`src/rtl/fusion_core_pkg.sv`:
```
// Shared core definitions: datapath width, register address width and
// the writeback kind encoding used by the ALU result path.
package fusion_core_pkg;
  localparam int unsigned XLEN       = 32;
  localparam int unsigned REG_ADDR_W = 5;

  typedef enum logic [1:0] {
    WB_FULL     = 2'b00,
    WB_LI_UPPER = 2'b01,
    WB_LI_LOWER = 2'b10
  } wb_kind_t;
endpackage

```
`src/rtl/fusion_wb_fifo.sv`:
```
// Synchronous FIFO holding returning load results; head is visible
// combinationally, pushes beyond full and pops from empty are ignored.
module fusion_wb_fifo #(
  parameter int unsigned WIDTH = 37,
  parameter int unsigned DEPTH = 2
) (
  input  logic                       i_clk,
  input  logic                       i_rst_n,
  input  logic                       i_push,
  input  logic [WIDTH-1:0]           i_push_data,
  input  logic                       i_pop,
  output logic [WIDTH-1:0]           o_head,
  output logic [$clog2(DEPTH):0]     o_count,
  output logic                       o_full,
  output logic                       o_empty
);
  localparam int unsigned AW = $clog2(DEPTH);

  logic [WIDTH-1:0] r_mem [DEPTH];
  logic [AW-1:0]    r_wr_ptr;
  logic [AW-1:0]    r_rd_ptr;
  logic [AW:0]      r_count;
  logic             w_push;
  logic             w_pop;

  assign o_full  = (r_count == (AW+1)'(DEPTH));
  assign o_empty = (r_count == '0);
  assign o_count = r_count;
  assign o_head  = r_mem[r_rd_ptr];
  assign w_push  = i_push && !o_full;
  assign w_pop   = i_pop && !o_empty;

  always_ff @(posedge i_clk) begin
    if (w_push) r_mem[r_wr_ptr] <= i_push_data;
  end

  // DEPTH is a power of two, so pointer overflow is the modulo wrap.
  always_ff @(posedge i_clk) begin
    if (!i_rst_n) begin
      r_wr_ptr <= '0;
      r_rd_ptr <= '0;
      r_count  <= '0;
    end else begin
      if (w_push) r_wr_ptr <= r_wr_ptr + 1'b1;
      if (w_pop)  r_rd_ptr <= r_rd_ptr + 1'b1;
      case ({w_push, w_pop})
        2'b10:   r_count <= r_count + 1'b1;
        2'b01:   r_count <= r_count - 1'b1;
        default: r_count <= r_count;
      endcase
    end
  end
endmodule

```
`src/rtl/fusion_writeback_unit.sv`:
```
// Register-file writeback driver: arbitrates ALU results against queued
// loads with bounded starvation and registers one write per cycle.
module fusion_writeback_unit
  import fusion_core_pkg::*;
#(
  parameter int unsigned XLEN         = fusion_core_pkg::XLEN,
  parameter int unsigned LD_DEPTH     = 2,
  parameter int unsigned STARVE_LIMIT = 3
) (
  input  logic                         clk_in,
  input  logic                         reset_in,
  input  logic                         alu_valid_in,
  output logic                         alu_ready_out,
  input  logic [REG_ADDR_W-1:0]        alu_rd_in,
  input  logic [XLEN-1:0]              alu_val_in,
  input  logic [1:0]                   alu_kind_in,
  input  logic                         ld_valid_in,
  output logic                         ld_ready_out,
  input  logic [REG_ADDR_W-1:0]        ld_rd_in,
  input  logic [XLEN-1:0]              ld_val_in,
  output logic [XLEN-1:0]              rd_val_out,
  output logic [16:0]                  rd_half_out,
  output logic [REG_ADDR_W-1:0]        rd_out,
  output logic                         wb_out,
  output logic                         wb_half_out,
  output logic                         wb_u_nl_out,
  output logic                         byp_valid_out,
  output logic [REG_ADDR_W-1:0]        byp_rd_out,
  output logic [XLEN-1:0]              byp_val_out,
  output logic [$clog2(LD_DEPTH):0]    ld_count_out
);
  localparam int unsigned EW = REG_ADDR_W + XLEN;
  localparam int unsigned SW = $clog2(STARVE_LIMIT + 1);

  logic [EW-1:0]         w_head;
  logic                  w_full;
  logic                  w_empty;
  logic                  w_push;
  logic                  w_force;
  logic                  w_alu_win;
  logic                  w_ld_win;
  logic [REG_ADDR_W-1:0] w_sel_rd;
  logic [XLEN-1:0]       w_sel_val;
  logic                  w_half;
  logic                  w_u_nl;
  logic [XLEN-1:0]       w_wval;

  logic [SW-1:0]         r_starve;
  logic                  r_wb;
  logic                  r_half;
  logic                  r_u_nl;
  logic [REG_ADDR_W-1:0] r_rd;
  logic [XLEN-1:0]       r_val;
  logic [16:0]           r_half_val;

  fusion_wb_fifo #(
    .WIDTH (EW),
    .DEPTH (LD_DEPTH)
  ) u_ld_fifo (
    .i_clk       (clk_in),
    .i_rst_n     (reset_in),
    .i_push      (w_push),
    .i_push_data ({ld_rd_in, ld_val_in}),
    .i_pop       (w_ld_win),
    .o_head      (w_head),
    .o_count     (ld_count_out),
    .o_full      (w_full),
    .o_empty     (w_empty)
  );

  assign ld_ready_out  = !w_full;
  assign w_push        = ld_valid_in && ld_ready_out;
  assign w_force       = !w_empty && (r_starve == SW'(STARVE_LIMIT));
  assign alu_ready_out = !w_force;
  assign w_alu_win     = !w_force && alu_valid_in;
  assign w_ld_win      = w_force || (!alu_valid_in && !w_empty);

  always_comb begin
    w_sel_rd  = w_head[EW-1:XLEN];
    w_sel_val = w_head[XLEN-1:0];
    w_half    = 1'b0;
    w_u_nl    = 1'b0;
    if (w_alu_win) begin
      w_sel_rd  = alu_rd_in;
      w_sel_val = alu_val_in;
      if (alu_kind_in == WB_LI_UPPER) begin
        w_half = 1'b1;
        w_u_nl = 1'b1;
      end else if (alu_kind_in == WB_LI_LOWER) begin
        w_half = 1'b1;
      end
    end
    // Half writes expose the 16-bit immediate placed in its half, other half zero.
    w_wval = w_sel_val;
    if (w_half) begin
      w_wval = w_u_nl ? (XLEN'(w_sel_val[15:0]) << (XLEN/2))
                      : XLEN'(w_sel_val[15:0]);
    end
  end

  always_ff @(posedge clk_in) begin
    if (!reset_in) begin
      r_starve <= '0;
    end else if (!w_empty && w_alu_win) begin
      if (r_starve != SW'(STARVE_LIMIT)) r_starve <= r_starve + 1'b1;
    end else begin
      r_starve <= '0;
    end
  end

  always_ff @(posedge clk_in) begin
    if (!reset_in) begin
      r_wb       <= 1'b0;
      r_half     <= 1'b0;
      r_u_nl     <= 1'b0;
      r_rd       <= '0;
      r_val      <= '0;
      r_half_val <= '0;
    end else begin
      r_wb <= 1'b0;
      if (w_alu_win || w_ld_win) begin
        r_wb       <= (w_sel_rd != '0);
        r_rd       <= w_sel_rd;
        r_half     <= w_half;
        r_u_nl     <= w_u_nl;
        r_val      <= w_wval;
        r_half_val <= {1'b0, w_sel_val[15:0]};
      end
    end
  end

  assign wb_out        = r_wb;
  assign rd_out        = r_rd;
  assign rd_val_out    = r_val;
  assign rd_half_out   = r_half_val;
  assign wb_half_out   = r_half;
  assign wb_u_nl_out   = r_u_nl;
  assign byp_valid_out = r_wb;
  assign byp_rd_out    = r_rd;
  assign byp_val_out   = r_val;
endmodule

```
`config.mk`:
```
export PLATFORM = ihp-sg13g2
export DESIGN_NAME = fusion_writeback_unit
export DESIGN_NICKNAME = d
export VERILOG_FILES = /design/src/rtl/fusion_core_pkg.sv /design/src/rtl/fusion_wb_fifo.sv /design/src/rtl/fusion_writeback_unit.sv
export SDC_FILE = /design/constraint.sdc
export NUM_CORES = 1
export LEC_CHECK = 0
export ABC_CLOCK_PERIOD_IN_PS = 1700
export BUFFER_PORTS_ARGS = -buffer_cell sg13g2_buf_2
export CAP_MARGIN = 15
export CORE_ASPECT_RATIO = 0.75
export CORE_MARGIN = 20
export CORE_UTILIZATION = 50
export DETAILED_ROUTE_END_ITERATION = 7
export PLACE_DENSITY = 0.74
export SKIP_LAST_GASP = 1
export SYNTH_ARGS = -nofsm -noshare
export SYNTH_HDL_FRONTEND = slang
export SYNTH_SLANG_ARGS = --single-unit
```
`constraint.sdc`:
```
create_clock -name clk_in -period 1.7 [get_ports clk_in]
set_input_delay 0.255 -clock clk_in [delete_from_list [all_inputs] [get_ports clk_in]]
set_output_delay 0.255 -clock clk_in [all_outputs]
set_load 0.02 [all_outputs]
```
==> impl_metrics.yaml, run 1 <==
final_layout:
  nFillCells: 1050
  final_common_cell: "sg13g2_buf_2"
  multi_input_area_um2: 4040
  share_of_post_route_cells_with_drive_strength_above_1_pct: 26.7
  finish.net_count: 971
  area_growth_pct: 30.8
  antenna_cells: 0
  sequential_cell_area_um2: 6710
  mostFrequentLayoutCells: "sg13g2_buf_2, sg13g2_dfrbpq_1, sg13g2_tiehi, sg13g2_mux2_1, sg13g2_a22oi_1"
  fin_util_pct: 68.0
clocking:
  cts_sinks: 137
  ctsRootBufferMaster: "sg13g2_buf_8"
  post_cts_hold_buffer_count: 0
  clkTransAtPathRegs_ns: 0.03
  tritoncts_clock_tree: "built"
  number_of_buffers_inserted_by_post_cts_setup_repair: 0
  clock_latency_on_the_worst_skew_pair_ns: 0.37
  htree_num_levels: 5
  cts_resized: 0
  cts_inserted_buffers: 49
  cts_max_path_buffers: 3
run:
  maxCapViolations: 0
logic_synthesis:
  postSynthAreaPerCell_um2: 21.4
  syn_inst: 555
  yosysTopAreaCellShare_pct: 56.6
  ys.flop_type: "sg13g2_dfrbpq_1"
  synth_compound_area_share_pct: 8.98
  netlist_top_cells_area: "sg13g2_dfrbpq_1, sg13g2_mux2_1, sg13g2_a22oi_1"
  register_bit_total_from_synthesis: 137
  yosysWarnings: 1
  synthesized_area_fraction_occupied_by_xor_and_xnor_cells_pct: 0.490
  biggest_area_consumer_among_synthesized_cells: "sg13g2_dfrbpq_1"
  synth_sequential_area_ratio_pct: 56.6
  synth_cell_types: 30
  synth_simple_gate_area_share_pct: 5.77
  synthMuxAreaShare_pct: 18.8
  synth.cell_area_um2: 11900
  synth_comb_area_leader: "multiplexers"
timing:
  finalClockSkew_ns: 0.00770
  grt_setup_unrepaired: "no"
  timing.setup.tns_ns: 0
  timing.final.crit_period_ns: 1.43
  drv_fanout: 1
  timing.max_slew.rel_slack_pct: 88.4
  final_hold_fails: 0
  fmax_ghz: 0.699
  fin_ws_ns: 0.269
  report.final.setup_viol: 0
  worst_pin_slew_ns: 0.290
  max_slew_violation_total_from_the_final_report: 0
  min_period_over_period_pct: 84.2
floorplanning:
  fp.coreArea_um2: 22800
  die_y_um: 173
  num_tap_cells: 0
  io_pins: 179
  chipWidth_um: 218
  initial_core_util_pct: 52.0
  core.rowCount: 34
  floorplan.die_area_um2: 37800
place:
  post-dp-hpwl_mm: 21.0
  gp_routability_congestion: 0.574
  port-buffer-count: 177
  preCtsSetupSlack_ns: 0.305
power_and_ir_drop:
  power_density_nw_per_um2: 683
  power.static_leakage_nw: 580
  irDropWorstVdd_v: 0.00362
status:
  violations: "max-fanout violations"
  run_status: "complete, but fails checks"
drt:
  drt_wl_total_mm: 26.1
  antenna_violating_nets_left: 0
  drt_iter0_markers: 221
  routedWlPerCell_um: 29.0
  routed-via-count: 4843
  routed_via_density: 5.39
  residual_drc_count: 0
  drt_pass1_iterations: 5
setup_path:
  timing.setup.critical_path_class: "reg2reg"
  critical_path.top_delay_family: "simple AND/OR/NAND/NOR gates"
  end_kind: "flop"
  cp_cell_sequence: "or2_2 > a21oi_2 > and3_1 > buf_1 > a22oi_1 > o21ai_1"
  cp.required_ns: 1.92
  critical_path_peak_fanout: 8
  cpPeakStageDelay_ns: 0.28
  crit_path_top_delay_cell: "sg13g2_and3_1"
  cp-start-kind: "flop"
  worst_path_bufs_invs: 1
  worst-endpoint-arrival_ns: 1.65
global_route:
  grt_pass1_vias: 5231
  grt_util_all_layers_pct: 9.14
  grt_antenna_before_repair: 0
  grt_pass1_wl_mm: 39.2
  grt_overflow: 0
  maximum_number_of_pins_on_one_net_before_global_route_repair: 17
min_path:
  timing.hold.worst.class: "in2reg"
==> state kept, by name, summed over array words and instances, names as in the netlist, named ones only <==
name                cells
u_ld_fifo.r_mem        74
byp_val_out            32
rd_half_out            16
byp_rd_out              5
r_starve                2
u_ld_fifo.o_count       2
byp_valid_out           1
u_ld_fifo.r_rd_ptr      1
u_ld_fifo.r_wr_ptr      1
wb_half_out             1
wb_u_nl_out             1
==> cell usage after synthesis, types with 10 or more instances <==
cell and instances:
sg13g2_a22oi_1 49, sg13g2_buf_1 47, sg13g2_a21oi_1 20, sg13g2_dfrbpq_1 137, sg13g2_inv_1 34, sg13g2_mux2_1 123
sg13g2_buf_2 12, sg13g2_nor2b_1 10, sg13g2_and3_1 16, sg13g2_nor2_1 11, sg13g2_o21ai_1 31, sg13g2_buf_8 12
==> path summary, 6_finish.rpt <==
check,from,end,slack [ns],depth (start not counted)
hold / removal,ld_val_in[12],u_ld_fifo.r_mem[0][12],0.09,2
setup / recovery,u_ld_fifo.o_count[0],byp_val_out[26],0.27,6
setup reg to reg,u_ld_fifo.o_count[0],byp_val_out[26],0.27,6
hold reg to reg,r_starve[0],r_starve[0],0.28,1
==> final cells by class <==
class                   count  share of cell area (%)
inverters                  34                    1.19
multi-input cells         303                    26.0
flip-flops and latches    137                    43.3
clock buffers              49                    9.70
repair buffers            228                    13.0
clock inverters             9                   0.316
tie cells                 138                    6.46
==> cells by family after synthesis <==
kind of cell,after synthesis
XOR/XNOR,4
buffers and inverters,113
other,2
AO/OA/AOI/OAI,105
multiplexers,123
flip-flops,137
AND/OR/NAND/NOR,71
==> per-stage QoR <==
step | instance area, µm² | hold WS [ns] | cells | power (mW)
floorplan | 12800 | 0.253 | 691 | 6.22
global placement | 14000 | 0.264 | 840 | 6.60
detailed placement | 14000 | 0.269 | 840 | 6.66
CTS | 15500 | 0.0681 | 898 | 10.6
global route | 15500 | 0.0563 | 898 | 10.9
finish | 15500 | 0.0871 | 898 | 10.6
==> power by group <==
part           total (mW)  internal [mW]  switching [mW]
clock network        3.97           2.80            1.17
registers            5.33           5.11           0.228
logic                1.29          0.665           0.627
==> layer usage <==
metal / vias to the layer above / global-route usage, % / routed length (µm)
Metal3: 74 / 14.4 / 11200
Metal4: 0 / 0.0347 / 571
Metal1: 2565 / - / -
Metal5: - / 0 / 0
Metal2: 2204 / 23.2 / 14300
(Power assumes the default switching activity.)
==> run 2: changes to the inputs <==
Settings changed: ABC_CLOCK_PERIOD_IN_PS 1700 to 1200, CORE_UTILIZATION 50 to 49, PLACE_DENSITY 0.74 to 0.76.
Clock period 1.7 ns to 1.2 ns, I/O delays scaled along.
==> run 2 against run 1 <==
- the run still ends with max-fanout violations unresolved
- clock-buffer cell count unchanged
- critical path depth up 1
- worst setup slack worse by 0.21 ns
- via count up 2.3%
- sequential share of layout area down 1.1 points
- clock skew up 0.0015 ns
- flip-flop and latch count unchanged
- die area up 1.6%
- global-route usage about the same
- routed wire length up 2.2%
- register-to-register slack worse by 0.21 ns
- critical endpoint is now byp_rd_out[3]
- largest power group unchanged
==> impl_metrics.yaml, run 2 (same netlist as run 1, synthesis figures left out) <==
drt:
  routed-wl-metal4_um: 668
  drt_wl_total_mm: 26.6
  routed-via-count: 4956
  metal3_length_mm: 11.4
  drt_pass1_iterations: 5
  wl_metal2_mm: 14.6
  drt_iter0_markers: 323
  antenna_violating_nets_left: 0
  routed_via_density: 5.36
  residual_drc_count: 0
  routedWlPerCell_um: 28.8
floorplanning:
  io_pins: 179
  die_y_um: 175
  core.rowCount: 34
  chipWidth_um: 220
  initial_core_util_pct: 51.6
  num_tap_cells: 0
  fp.coreArea_um2: 23000
  floorplan.die_area_um2: 38400
setup_path:
  worstRegToRegCells: 7
  worstSetupEndpoint: "byp_rd_out[3]"
  timing.setup.critical_path_class: "reg2reg"
  critical_path_peak_fanout: 8
  reg2reg_to: "byp_rd_out[3]"
  cp.required_ns: 1.43
  critical_path.reg2reg.startpoint: "u_ld_fifo.o_count[1]"
  cp-start-kind: "flop"
  end_kind: "flop"
  worst_case_register_to_register_setup_slack_ns: 0.06
  worst-endpoint-arrival_ns: 1.37
  critical_path.startpoint: "u_ld_fifo.o_count[1]"
power_and_ir_drop:
  switching_power_mw: 2.91
  power_density_nw_per_um2: 950
  power.total_mw: 15.1
  power.static_leakage_nw: 576
  irDropWorstVdd_v: 0.0247
  internal_power_mw: 12.2
  power_frac_seq_pct: 50.0
  power_switching_share_pct: 19.3
  power_frac_comb_pct: 12.6
  clockPowerShare_pct: 37.4
clocking:
  cts_sinks: 137
  ctsRootBufferMaster: "sg13g2_buf_8"
  number_of_buffers_inserted_by_post_cts_setup_repair: 0
  htree_num_levels: 5
  cts_inserted_buffers: 49
  clkTransAtPathRegs_ns: 0.03
  tritoncts_clock_tree: "built"
  clock_latency_on_the_worst_skew_pair_ns: 0.37
  cts_max_path_buffers: 3
timing:
  drv_fanout: 1
  grt_setup_unrepaired: "yes"
  timing.final.crit_period_ns: 1.14
  final_hold_fails: 0
  finalClockSkew_ns: 0.00921
  fmax_ghz: 0.874
  max_slew_violation_total_from_the_final_report: 0
  fin_worst_hold_slack_ns: 0.0195
  worst_pin_slew_ns: 0.275
  timing.setup.tns_ns: 0
  timing.max_slew.rel_slack_pct: 89.0
  report.final.setup_viol: 0
  min_period_over_period_pct: 95.3
final_layout:
  largest_reg_flops: 74
  multi_input_area_um2: 4050
  mostFrequentLayoutCells: "sg13g2_buf_2, sg13g2_dfrbpq_1, sg13g2_tiehi, sg13g2_mux2_1, sg13g2_a22oi_1"
  area_growth_pct: 34.1
  nFillCells: 1037
  sequential_cell_area_um2: 6710
  fin_area_um2: 15900
  finish.net_count: 997
  final_common_cell: "sg13g2_buf_2"
  largest_register: "u_ld_fifo.r_mem"
  fin_util_pct: 69.1
  antenna_cells: 0
  share_of_post_route_cells_with_drive_strength_above_1_pct: 28.2
global_route:
  grt_antenna_before_repair: 0
  grt_util_all_layers_pct: 9.11
  grt_pass1_vias: 5343
  grt_pass1_wl_mm: 39.5
  grt_overflow: 0
  maximum_number_of_pins_on_one_net_before_global_route_repair: 17
status:
  violations: "max-fanout violations"
  run_status: "complete, but fails checks"
min_path:
  timing.hold.worst.class: "in2reg"
place:
  post-dp-hpwl_mm: 21.3
  gp_routability_congestion: 0.560
  port-buffer-count: 177
  placedInstanceArea_um2: 14100
run:
  maxCapViolations: 0
-- run 2: stage by stage --
step	setup slack (ns)	instances
finish	0.0561	924
global route	-0.0259	924
CTS	0.0113	920
detailed placement	0.0182	854
global placement	0.0720	854
floorplan	0.0330	691
-- run 2: worst min-delay path by stage --
stage	start	to	cells past startpoint
2_1_floorplan	r_starve[0]	r_starve[0]	1
3_3_place_gp	r_starve[0]	r_starve[0]	1
3_5_place_dp	r_starve[0]	r_starve[0]	1
4_1_cts	ld_val_in[10]	u_ld_fifo.r_mem[0][10]	2
5_1_grt	ld_val_in[19]	u_ld_fifo.r_mem[0][19]	2
6_report	alu_valid_in	r_starve[0]	3
-- run 2: layout make-up --
cell class                 instances  share of cell area [%]
multi-input combinational        303                    25.4
clock inverter                     9                   0.308
tie                              138                    6.30
inverter                          34                    1.16
sequential                       137                    42.2
timing repair buffer             254                    15.1
clock buffer                      49                    9.46
-- run 2: repair_timing --
item,in CTS,in global routing
hold endpoints to repair,8,4
hold buffers,8,4
gates resized for setup,0,13
setup endpoints to repair,0,66
-- run 2: metal layers --
metal / up-vias / part of all wire (%) / track usage [%]
Metal1: 2614 / - / -
Metal3: 96 / 43 / 14.2
Metal4: 0 / 2.5 / 0.126
Metal2: 2246 / 55 / 23.0
Metal5: - / 0 / 0
-- run 2: worst max-delay path: stages (launching register included) --
cell	delay [ns]
sg13g2_dfrbpq_1	0.20
sg13g2_or2_2	0.17
sg13g2_a21o_2	0.18
sg13g2_buf_2	0.14
sg13g2_buf_2	0.13
sg13g2_nand2_1	0.05
sg13g2_o21ai_1	0.06
sg13g2_o21ai_1	0.08
-- run 2: power by group through the flow --
stage / sequential, mW / clock (mW) / combinational [mW]
6_report: 7.56 / 5.65 / 1.90
5_1_grt: 7.62 / 5.89 / 2.05
4_1_cts: 7.56 / 5.67 / 1.89
3_5_place_dp: 7.60 / 0 / 1.85
3_3_place_gp: 7.56 / 0 / 1.81
2_1_floorplan: 7.60 / 0 / 1.22
==> run 3: changes to the inputs <==
Settings changed: BUFFER_PORTS_ARGS -buffer_cell sg13g2_buf_2 to -buffer_cell sg13g2_buf_4.
==> run 3 against run 2 <==
- the run still ends with max-fanout violations unresolved
- maximum frequency decreased by 2.5%
- via count increased by 2.8%
- global-route usage increased by 0.063 points
- clock power about the same
- cell area increased by 8.9%
- register-to-register slack got worse by 0.03 ns
- clock-buffer cell count unchanged
- total power increased by 1.9%
- final cell count increased by 2.4%
- first-iteration DRC count decreased by 26%
==> impl_metrics.yaml, run 3 (same netlist as run 1, synthesis figures left out) <==
floorplanning:
  io_pins: 179
  die_y_um: 175
  floorplan.die_area_um2: 38400
  initial_core_util_pct: 51.6
  chipWidth_um: 220
  core.rowCount: 34
  num_tap_cells: 0
  fp.coreArea_um2: 23000
power_and_ir_drop:
  power.static_leakage_nw: 540
  irDropWorstVdd_v: 0.0146
  power.total_mw: 15.4
  power_density_nw_per_um2: 889
final_layout:
  fin_area_um2: 17300
  mostFrequentLayoutCells: "sg13g2_buf_4, sg13g2_tiehi, sg13g2_dfrbpq_1, sg13g2_mux2_1, sg13g2_a22oi_1"
  largest_register: "u_ld_fifo.r_mem"
  antenna_cells: 0
  layout.cells.non_filler: 946
  final_common_cell: "sg13g2_buf_4"
  fin_util_pct: 75.3
  area_growth_pct: 46.0
  share_of_post_route_cells_with_drive_strength_above_1_pct: 28.2
  largest_reg_flops: 74
  finish.net_count: 1019
  sequential_cell_area_um2: 6720
  nFillCells: 870
  multi_input_area_um2: 4050
timing:
  drv_fanout: 1
  timing.max_slew.rel_slack_pct: 88.8
  report.final.setup_viol: 0
  min_period_over_period_pct: 97.7
  fin_ws_ns: 0.0272
  timing.setup.tns_ns: 0
  timing.final.crit_period_ns: 1.17
  final_hold_fails: 0
  fin_worst_hold_slack_ns: 0.0169
  worst_pin_slew_ns: 0.281
  grt_setup_unrepaired: "yes"
  finalClockSkew_ns: 0.00591
  max_slew_violation_total_from_the_final_report: 0
  fmax_ghz: 0.853
setup_path:
  worst_path_bufs_invs: 2
  crit_path_top_delay_cell: "sg13g2_dfrbpq_2"
  end_kind: "flop"
  cp-start-kind: "flop"
  cp_cell_sequence: "or2_2 > a21oi_2 > buf_2 > and3_2 > buf_2 > a22oi_1 > o21ai_1"
  cpPeakStageDelay_ns: 0.21
  worst_path_most_repeated_cell: "sg13g2_buf_2"
  cp.required_ns: 1.43
  critical_path_peak_fanout: 6
  worst-endpoint-arrival_ns: 1.40
  timing.setup.critical_path_class: "reg2reg"
  critical_path.top_delay_family: "simple AND/OR/NAND/NOR gates"
place:
  port-buffer-count: 177
  gp_routability_congestion: 0.563
  place_inst: 851
  preCtsSetupSlack_ns: -0.0548
  post-dp-hpwl_mm: 21.4
  placedInstanceArea_um2: 15100
clocking:
  htree_num_levels: 5
  cts_max_path_buffers: 3
  cts_sinks: 137
  clock_latency_on_the_worst_skew_pair_ns: 0.37
  clkTransAtPathRegs_ns: 0.03
  ctsRootBufferMaster: "sg13g2_buf_8"
  cts_inserted_buffers: 49
  tritoncts_clock_tree: "built"
drt:
  drt_iter0_markers: 240
  drt_wl_total_mm: 27.2
  residual_drc_count: 0
  routedWlPerCell_um: 28.8
  antenna_violating_nets_left: 0
  routed_via_density: 5.38
  drt_pass1_iterations: 4
  routed-via-count: 5093
run:
  maxCapViolations: 0
global_route:
  grt_pass1_wl_mm: 39.7
  grt_util_all_layers_pct: 9.17
  grt_pass1_vias: 5379
  grt_overflow: 0
  grt_antenna_before_repair: 0
  maximum_number_of_pins_on_one_net_before_global_route_repair: 17
status:
  run_status: "complete, but fails checks"
  violations: "max-fanout violations"
min_path:
  timing.hold.worst.class: "in2reg"
run 3: cell types whose count changed in the layout (fill, tap and decap cells not counted):
cell / delta
sg13g2_buf_8: +5
sg13g2_dfrbpq_2: +2
sg13g2_and3_2: +1
sg13g2_buf_2: -182
sg13g2_dfrbpq_1: -2
sg13g2_buf_1: -3
sg13g2_and3_1: -1
sg13g2_buf_4: +180
sg13g2_dlygate4sd3_1: +22
run 3: layer usage:
| layer | vias up | global-route usage (%) | wire [µm] | share of wire, % |
|---|---|---|---|---|
| Metal5 | - | 0 | 0 | 0 |
| Metal4 | 0 | 0.0573 | 538 | 2.0 |
| Metal3 | 93 | 14.3 | 11300 | 42 |
| Metal2 | 2342 | 23.3 | 15400 | 56 |
| Metal1 | 2658 | - | - | - |
run 3: report_power, final:
| group | internal, mW | total, mW | switching [mW] |
|---|---|---|---|
| Combinational | 1.26 | 2.18 | 0.926 |
| Sequential | 7.24 | 7.58 | 0.344 |
| Clock | 3.97 | 5.63 | 1.66 |
| Total | 12.5 | 15.4 | 2.93 |
run 3: layout make-up:
type | count | area share [%]
clock inverter | 9 | 0.283
multi-input combinational | 303 | 23.4
sequential | 137 | 38.8
tie | 138 | 5.78
inverter | 34 | 1.07
clock buffer | 49 | 8.68
timing repair buffer | 276 | 22.1
run 3: final timing paths:
check / startpoint / to / slack (ns) / cells past startpoint
worst max-delay path: u_ld_fifo.o_count[1] / byp_val_out[27] / 0.03 / 7
worst min-delay path: ld_val_in[12] / u_ld_fifo.r_mem[1][12] / 0.02 / 2
worst max register to register: u_ld_fifo.o_count[1] / byp_val_out[27] / 0.03 / 7
worst min register to register: r_starve[0] / r_starve[0] / 0.29 / 1
run 3: what timing repair did:
item / 4_1_cts / 5_1_grt
hold buffers: 19 / 15
endpoints found under the setup margin: 49 / 83
pin swaps: 1 / 1
hold endpoints to repair: 26 / 20
gates resized for setup: 6 / 17
setup buffers: 3 / 0
